`src/rtl/sp_boot_pkg.sv`:
```
// Shared types and 48 MHz timing defaults for the boot/reset controller.
package sp_boot_pkg;

    // Exit sequencer states; encoding is visible on state_dbg.
    typedef enum logic [1:0] {
        ST_RUN     = 2'b00,
        ST_DETACH  = 2'b01,
        ST_PROGRAM = 2'b10,
        ST_HOLD    = 2'b11
    } exit_state_t;

    localparam int DEF_NUM_BTN       = 7;
    localparam int DEF_RST_BTN       = 1;
    localparam int DEF_DB_CYCLES     = 65536;     // ~1.4 ms
    localparam int DEF_RST_HOLD      = 32768;     // ~0.7 ms
    localparam int DEF_LONG_CYCLES   = 96000000;  // 2 s
    localparam int DEF_DETACH_CYCLES = 4800000;   // 100 ms
    localparam int DEF_PROG_CYCLES   = 4800;      // 100 us

    function automatic int max2(input int a, input int b);
        return (a > b) ? a : b;
    endfunction

endpackage

```
`src/rtl/sp_btn_debounce.sv`:
```
// One button: two-flop synchroniser, stability-counter debouncer and
// registered one-cycle pulse on each debounced rising edge.
module sp_btn_debounce
    import sp_boot_pkg::*;
#(
    parameter int DB_CYCLES = DEF_DB_CYCLES
) (
    input  logic clk_48mhz,
    input  logic reset,
    input  logic btn,
    output logic btn_db,
    output logic btn_press
);

    localparam int             CW      = $clog2(DB_CYCLES) + 1;
    localparam logic [CW-1:0] DB_LAST = CW'(DB_CYCLES - 1);

    logic          sync1;
    logic          sync2;
    logic          db_q;
    logic          db_prev;
    logic [CW-1:0] cnt;

    // Bring the asynchronous pin into the clock domain.
    always_ff @(posedge clk_48mhz) begin
        if (reset) begin
            sync1 <= 1'b0;
            sync2 <= 1'b0;
        end else begin
            sync1 <= btn;
            sync2 <= sync1;
        end
    end

    // Accept a new level only after it has differed from btn_db long enough.
    always_ff @(posedge clk_48mhz) begin
        if (reset) begin
            cnt  <= '0;
            db_q <= 1'b0;
        end else if (sync2 == db_q) begin
            cnt <= '0;
        end else if (cnt == DB_LAST) begin
            cnt  <= '0;
            db_q <= sync2;
        end else begin
            cnt <= cnt + CW'(1);
        end
    end

    // Pulse for one cycle, one cycle after btn_db rises.
    always_ff @(posedge clk_48mhz) begin
        if (reset) begin
            db_prev   <= 1'b0;
            btn_press <= 1'b0;
        end else begin
            db_prev   <= db_q;
            btn_press <= db_q & ~db_prev;
        end
    end

    assign btn_db = db_q;

endmodule

```
`src/rtl/sp_boot_reset_ctrl.sv`:
```
// Button conditioning, core reset stretcher, long-press detector and the
// USB-detach-then-PROGRAMN exit sequencer for the bootloader top.
module sp_boot_reset_ctrl
    import sp_boot_pkg::*;
#(
    parameter int NUM_BTN       = DEF_NUM_BTN,
    parameter int RST_BTN       = DEF_RST_BTN,
    parameter int DB_CYCLES     = DEF_DB_CYCLES,
    parameter int RST_HOLD      = DEF_RST_HOLD,
    parameter int LONG_CYCLES   = DEF_LONG_CYCLES,
    parameter int DETACH_CYCLES = DEF_DETACH_CYCLES,
    parameter int PROG_CYCLES   = DEF_PROG_CYCLES
) (
    input  logic               clk_48mhz,
    input  logic               reset,
    input  logic [NUM_BTN-1:0] btn,
    input  logic               boot,
    output logic [NUM_BTN-1:0] btn_db,
    output logic [NUM_BTN-1:0] btn_press,
    output logic               core_reset,
    output logic               usb_pu_en,
    output logic               usb_force_se0,
    output logic               user_programn,
    output logic [1:0]         state_dbg
);

    localparam int RW = $clog2(RST_HOLD) + 1;
    localparam int LW = $clog2(LONG_CYCLES) + 1;
    localparam int TW = $clog2(max2(DETACH_CYCLES, PROG_CYCLES)) + 1;

    localparam logic [RW-1:0] RST_M1  = RW'(RST_HOLD - 1);
    localparam logic [RW-1:0] RST_MAX = RW'(RST_HOLD);
    localparam logic [LW-1:0] LONG_M1 = LW'(LONG_CYCLES - 1);
    localparam logic [LW-1:0] LONG_MX = LW'(LONG_CYCLES);
    localparam logic [TW-1:0] DET_M1  = TW'(DETACH_CYCLES - 1);
    localparam logic [TW-1:0] PROG_M1 = TW'(PROG_CYCLES - 1);
    localparam logic [TW-1:0] TMR_MAX = TW'(max2(DETACH_CYCLES, PROG_CYCLES));

    exit_state_t   state_q;
    exit_state_t   state_d;
    logic [TW-1:0] timer_q;
    logic [TW-1:0] timer_d;
    logic [RW-1:0] stretch_cnt;
    logic          stretch_q;
    logic [LW-1:0] hold_cnt;
    logic          rst_cause;
    logic          long_req;
    logic          boot_req;

    for (genvar i = 0; i < NUM_BTN; i++) begin : g_btn
        sp_btn_debounce #(
            .DB_CYCLES (DB_CYCLES)
        ) u_db (
            .clk_48mhz (clk_48mhz),
            .reset     (reset),
            .btn       (btn[i]),
            .btn_db    (btn_db[i]),
            .btn_press (btn_press[i])
        );
    end

    // Anything that must keep the core in reset right now.
    assign rst_cause  = btn_db[RST_BTN] | (state_q != ST_RUN);
    // Causes act immediately; the registered tail keeps reset for RST_HOLD more cycles.
    assign core_reset = rst_cause | stretch_q;

    // Reset tail counter: held at 0 while a cause is present, saturates at RST_HOLD.
    always_ff @(posedge clk_48mhz) begin
        if (reset || rst_cause) begin
            stretch_cnt <= '0;
            stretch_q   <= 1'b1;
        end else if (stretch_cnt != RST_MAX) begin
            stretch_cnt <= stretch_cnt + RW'(1);
            stretch_q   <= (stretch_cnt != RST_M1);
        end
    end

    // Long-press hold counter; saturation makes the request fire once per press.
    always_ff @(posedge clk_48mhz) begin
        if (reset || !btn_db[RST_BTN]) begin
            hold_cnt <= '0;
        end else if (hold_cnt != LONG_MX) begin
            hold_cnt <= hold_cnt + LW'(1);
        end
    end

    // Request is live in the cycle the hold count steps onto LONG_CYCLES.
    assign long_req = btn_db[RST_BTN] && (hold_cnt == LONG_M1);
    // A boot request from a core that is still in reset is not trusted.
    assign boot_req = boot && !core_reset;

    // Exit sequencer state and phase timer.
    always_ff @(posedge clk_48mhz) begin
        if (reset) begin
            state_q <= ST_RUN;
            timer_q <= '0;
        end else begin
            state_q <= state_d;
            timer_q <= timer_d;
        end
    end

    // Exit sequencer next state: RUN -> DETACH -> PROGRAM -> HOLD (terminal).
    always_comb begin
        state_d = state_q;
        timer_d = (timer_q != TMR_MAX) ? timer_q + TW'(1) : timer_q;
        case (state_q)
            ST_RUN: begin
                timer_d = '0;
                if (boot_req || long_req) state_d = ST_DETACH;
            end
            ST_DETACH: begin
                if (timer_q == DET_M1) begin
                    state_d = ST_PROGRAM;
                    timer_d = '0;
                end
            end
            ST_PROGRAM: begin
                if (timer_q == PROG_M1) begin
                    state_d = ST_HOLD;
                    timer_d = '0;
                end
            end
            ST_HOLD: begin
                timer_d = '0;
            end
            default: begin
                state_d = ST_RUN;
                timer_d = '0;
            end
        endcase
    end

    assign usb_force_se0 = core_reset;
    assign usb_pu_en     = ~core_reset & (state_q == ST_RUN);
    assign user_programn = ~((state_q == ST_PROGRAM) || (state_q == ST_HOLD));
    assign state_dbg     = state_q;

endmodule

```
`config.mk`:
```
export PLATFORM = asap7
export DESIGN_NAME = sp_boot_reset_ctrl
export DESIGN_NICKNAME = d
export VERILOG_FILES = /design/src/rtl/sp_boot_pkg.sv /design/src/rtl/sp_btn_debounce.sv /design/src/rtl/sp_boot_reset_ctrl.sv
export SDC_FILE = /design/constraint.sdc
export NUM_CORES = 1
export LEC_CHECK = 0
export BUFFER_PORTS_ARGS = -buffer_cell BUFx2_ASAP7_75t_R
export CAP_MARGIN = 40
export CORE_ASPECT_RATIO = 0.6
export CORE_UTILIZATION = 45
export CORNER = TC
export DETAILED_ROUTE_END_ITERATION = 16
export PLACE_DENSITY = 0.6
export SYNTH_ARGS = -nofsm -noshare
export SYNTH_HDL_FRONTEND = slang
export SYNTH_SLANG_ARGS = --single-unit
```
`constraint.sdc`:
```
# times in ps, capacitances in fF
create_clock -name clk_48mhz -period 980 [get_ports clk_48mhz]
set_input_delay 196 -clock clk_48mhz [delete_from_list [all_inputs] [get_ports clk_48mhz]]
set_output_delay 196 -clock clk_48mhz [all_outputs]
set_load 5 [all_outputs]
```
==> results of run 1 <==
[critical path: cells and delay by family (launching register included)]
family	cells	cell delay, ps
AND/OR/NAND/NOR	1	49
flip-flops	1	80
buffers and inverters	2	43
[worst min path at each step]
stage,startpoint,endpoint,slack (ps),depth (start not counted)
after floorplan,g_btn[0].u_db.sync1$_SDFF_PP0_,g_btn[0].u_db.sync2$_SDFF_PP0_,49,1
after CTS,g_btn[4].u_db.sync1$_SDFF_PP0_,g_btn[4].u_db.sync2$_SDFF_PP0_,45,1
final,g_btn[3].u_db.sync1$_SDFF_PP0_,g_btn[3].u_db.sync2$_SDFF_PP0_,42,1
after global placement,g_btn[0].u_db.sync1$_SDFF_PP0_,g_btn[0].u_db.sync2$_SDFF_PP0_,49,1
after global routing,g_btn[4].u_db.sync1$_SDFF_PP0_,g_btn[4].u_db.sync2$_SDFF_PP0_,42,1
after detailed placement,g_btn[6].u_db.sync1$_SDFF_PP0_,g_btn[6].u_db.sync2$_SDFF_PP0_,49,1
[area by class of cell]
class | instances | share of cell area
flip-flops and latches | 225 | 0.468
multi-input cells | 640 | 0.451
clock buffers | 19 | 0.0336
well taps | 98 | 0.0204
repair buffers | 29 | 0.0151
inverters | 36 | 0.0112
clock inverters | 2 | 0.00135
[metal layers]
metal  global-route usage  wire [um]  vias up
M1                      -          -     3252
M6                      0          0        0
M2                  0.174       1010     4031
M5                 0.0119         48        0
M7                      0          0        -
M4                 0.0180         90       44
M3                 0.0999        731      171
[cells in the final DEF (no fill, tap or decap), drive strengths merged, types with 12 or more instances in the layout]
master	n
OR2	46
OR3	74
AND3	150
INV	38
DFFHQN	225
BUF	48
OAI21	39
OA211	12
OR4	32
AND2	53
AND4	18
NAND2	107
OR5	27
XOR2	44
NOR2	18
[power breakdown]
part | total [W] | leakage (nW) | switching, W | internal (W)
Clock | 0.000192 | 7.39 | 0.0000912 | 0.000101
Combinational | 0.00000622 | 71.8 | 0.00000322 | 0.00000293
Sequential | 0.000274 | 49.3 | 0.00000132 | 0.000273
[cell families (layout without fill, tap and decap cells)]
| group | Yosys count | in the layout | share of synthesized area |
|---|---|---|---|
| xor gates and xnor gates | 46 | 46 | 0.0553 |
| AOI/OAI and AO/OA | 61 | 61 | 0.0524 |
| DFF | 225 | 225 | 0.492 |
| buffers and inverters | 74 | 86 | 0.0338 |
| and+or+nand+nor | 533 | 533 | 0.366 |
[sequential cells by signal, summed over array words and instances (netlist names)]
register,cells
g_btn.u_db.sync2,7
g_btn.u_db.cnt,119
state_dbg,2
g_btn.u_db.btn_press,7
stretch_cnt,16
stretch_q,1
g_btn.u_db.btn_db,7
g_btn.u_db.db_prev,7
timer_q,24
g_btn.u_db.sync1,7
hold_cnt,28
[per-stage QoR]
step / hold WS [ps] / setup slack, ps / power [W]
2_1_floorplan: 48.9 / 556 / 0.000290
3_3_place_gp: 49.0 / 460 / 0.000291
3_5_place_dp: 49.1 / 458 / 0.000291
4_1_cts: 44.8 / 526 / 0.000477
5_1_grt: 42.0 / 515 / 0.000484
6_report: 42.4 / 532 / 0.000472
==> out/results.txt, run 1 <==
Syn_nets - 949
DRC viols - 0
Layout filler cell count - 1377
CP endpoint - core_reset
Clock-pin slew on the worst setup and hold paths - 25 ps
Crit-path slowest cell - DFFHQNx1
Status - completed
N_diodes - 0
RSZ-0062 raised after global routing - no
Clock buffer depth - 3
Synth top area share - 0.492
RR Startpoint - hold_cnt[0]$_SDFFE_PP0P_
Chip height - 15.3 um
Mapped Cells - 939
Largest net degree at the start of global routing - 32
NumNets Final - 955
Crit Path Max Fanout - 8
VDD IR-drop max - 1390 uV
Post-synthesis register bit count - 225
GRT Util Overall - 0.0618
Max frequency - 2.23 GHz
TritonCTS buffer count - 13
Final Instance Area - 140 sq um
Clock Sinks - 225
Minimum clock period - 448 ps
Area occupied by registers - 65.6 sq um
Post-DR vias/cell - 7.15
Most common cell in the netlist - DFFHQNx1
Synth cell count leaders - DFFHQNx1, AND3x1, NAND2x1
Setup total negative slack - 0 ps
Initial Util - 0.455
Final setup fails - 0
Wirelength per Cell - 1.79 um
Sequential element share of the synthesized area - 0.492
CTS tree - done
Vias in the first global route - 6663
Worst skew pair latency - 81 ps
Ys async rst share - 0
WL final - 1880 um
Start point of the critical path - state_dbg[1]$_SDFFE_PP0P_
Hold_buf cts - 0
Worst path required time - 784 ps
Post-Route Skew - 7.19 ps
Rows - 49
CTS Root Cell - BUFx8
Routed Antenna Nets - 0
Multi-input gate area in the final layout - 63.2 sq um
Yosys warns - 1
Setup crit start kind - flip-flop
Layout Utilization - 0.479
Ports - 30
Post-synth top area cell - DFFHQNx1
Worst r2r dst - hold_cnt[23]$_SDFFE_PP0P_
Port Buf Inserts - 29
Post-Place Cells - 1028
DRT iter0 DRCs - 220
Final worst path period share - 0.457
Area after DPL - 135 sq um
Least-Margin Pin Slew - 219 ps
Slowest stage delay, CP - 80 ps
Total iterations of the first detailed-routing run - 3
Mean Syn Cell Area - 0.142 sq um
Cts repair resizes - 0
Top FF cell, synth - DFFHQNx1
Crit Path Class - flip-flop to primary output
Fraction of layout cells with a size suffix above 1 - 0.234
Total die area - 371 sq um
Min-delay worst type - flip-flop to flip-flop
Distinct cell type count after synthesis - 28
Critical Path End Type - primary output
Die X - 24.2 um
Area grow syn2layout - 5.21%
Grt ovf - 0
First-pass GRT wire length - 3100 um
Cell Count, Final, Fillers Out - 1049
Final Hold Fails - 0
P per Cell Area - 3370 nW/um^2
RD Place Congestion - 0.514
Worst slew margin - 0.317
R2r setup slk - 592 ps
Setup Buffers After CTS - 0
Area contributors post-synth - DFFHQNx1, AND3x1, NAND2x1
Core box area - 293 sq um
CP arrival - 252 ps
Max capacitance violation total - 0
Cell Chain, Critical Path - AND4x1 > INVx1 > BUFx2
DR vias - 7498
Leakage power - 129 nW
R2r worst-path depth - 5
HPWL after DPL - 1300 um
Mapped cell area - 133 sq um
Pins over their slew limit - 0
H-tree depth - 1
Note: power is estimated with default switching activity, not from simulation.
==> inputs of run 2 (changes only) <==
- clock period: 980 -> 470 ps (I/O delays scaled with it)
==> run 2 against run 1 <==
Worst setup slack got worse by 440 ps. Sequential share of layout area decreased by 0.068 points. Combinational power increased by 120%. Via count increased by 1.5%. Clock-buffer cell count decreased by 2. Register-to-register slack got worse by 500 ps. Total power increased by 110%. Hold slack got worse by 12 ps. Critical path type is now flip-flop to flip-flop. Largest cell class unchanged.
==> out/results.txt, run 2 (synthesis results as in run 1) <==
Crit Path Class - flip-flop to flip-flop
Top Layer Used - M5
DRT iter0 DRCs - 185
HPWL after DPL - 1280 um
Final worst path period share - 0.806
VDD IR-drop max - 2540 uV
Fraction of layout cells with a size suffix above 1 - 0.237
Clock buffer depth - 3
Total die area - 371 sq um
Final Instance Area - 140 sq um
DP Worst Slack - 89.6 ps
Critical Path End Type - flip-flop
NumNets Final - 957
Setup total negative slack - 0 ps
Total iterations of the first detailed-routing run - 3
Crit Path Max Fanout - 13
Total power - 0.000986 W
Final Hold Fails - 0
Ports - 30
Die X - 24.2 um
RD Place Congestion - 0.512
Core box area - 293 sq um
CTS Root Cell - BUFx8
First-pass GRT wire length - 3080 um
Minimum clock period - 379 ps
Max capacitance violation total - 0
Chip height - 15.3 um
Least-Margin Pin Slew - 215 ps
Area after DPL - 136 sq um
CP arrival - 450 ps
DRC viols - 0
Max FFs per register - 119
M4 WL - 85 um
Setup crit start kind - flip-flop
WL final - 1850 um
Pins over their slew limit - 0
Register name with the most flops - g_btn.u_db.cnt
Largest net degree at the start of global routing - 32
Clock Sinks - 225
Most common cell after layout, fill and taps aside - DFFHQNx1
Routed Antenna Nets - 0
Cts repair resizes - 0
N_diodes - 0
Post-DR vias/cell - 7.24
M2 Wirelength - 988 um
Setup Buffers After CTS - 0
DR vias - 7612
Grt ovf - 0
Max frequency - 2.64 GHz
Wirelength per Cell - 1.76 um
Vias in the first global route - 6729
Final setup fails - 0
Hold_buf cts - 0
Area grow syn2layout - 5.36%
Port Buf Inserts - 29
Layout Utilization - 0.479
H-tree depth - 1
GRT Util Overall - 0.0608
Largest regs - g_btn.u_db.cnt (119), hold_cnt (28), timer_q (24)
P per Cell Area - 7020 nW/um^2
Worst path required time - 541 ps
Worst skew pair latency - 83 ps
M3 routed wirelength - 733 um
Fin worst setup slack - 91.3 ps
TritonCTS buffer count - 13
Min-delay worst type - input port to flip-flop
CTS tree - done
Initial Util - 0.455
Commonest non-fill, non-tap cells in the layout - DFFHQNx1, AND3x1, NAND2x1
Worst slew margin - 0.329
RSZ-0062 raised after global routing - no
Rows - 49
Post-Route Skew - 8.45 ps
Clock-pin slew on the worst setup and hold paths - 19 ps
Status - completed
Leakage power - 129 nW
-- run 2: cell types whose count changed in the layout (fill, tap and decap cells not counted), sizes merged --
| cell | change |
|---|---|
| INV | +3 |
-- run 2: worst paths after layout --
path,startpoint,endpoint,slack [ps],cells after the start
worst min register to register,g_btn[1].u_db.sync1$_SDFF_PP0_,g_btn[1].u_db.sync2$_SDFF_PP0_,44,1
worst min-delay path,btn[2],g_btn[2].u_db.sync1$_SDFF_PP0_,31,2
worst max-delay path,hold_cnt[0]$_SDFFE_PP0P_,hold_cnt[23]$_SDFFE_PP0P_,91,5
worst max register to register,hold_cnt[0]$_SDFFE_PP0P_,hold_cnt[23]$_SDFFE_PP0P_,91,5
-- run 2: cell type report --
class	count	area [sq um]
clock buffer	17	4.43
clock inverter	5	0.496
fill	1438	152
inverter	36	1.57
multi-input combinational	640	63.2
sequential	225	65.6
tap	98	2.86
timing repair buffer	31	2.29
-- run 2: per-layer routing --
layer,track usage,vias to the layer above
M1,-,3257
M2,0.175,4131
M3,0.0981,185
M4,0.0140,39
M5,0.0117,0
M6,0,0
M7,0,-
-- run 2: power by group --
group	switching, W	leakage, nW	internal (W)
clock	0.000197	7.44	0.000204
combinational	0.00000693	72.0	0.00000640
sequential	0.00000276	49.3	0.000569
-- run 2: metrics by stage --
step	std cells	hold slack, ps
floorplan	939	48.9
global placement	1030	49.0
detailed placement	1030	49.5
CTS	1052	28.3
global route	1052	26.9
finish	1052	30.8
-- run 2: worst max-delay path, cell delays in order (launching register included) --
cell      delay (ps)
DFFHQNx1          71
OR5x1             64
OR5x1             91
OR3x1             70
XOR2x2            48
AND2x2            19
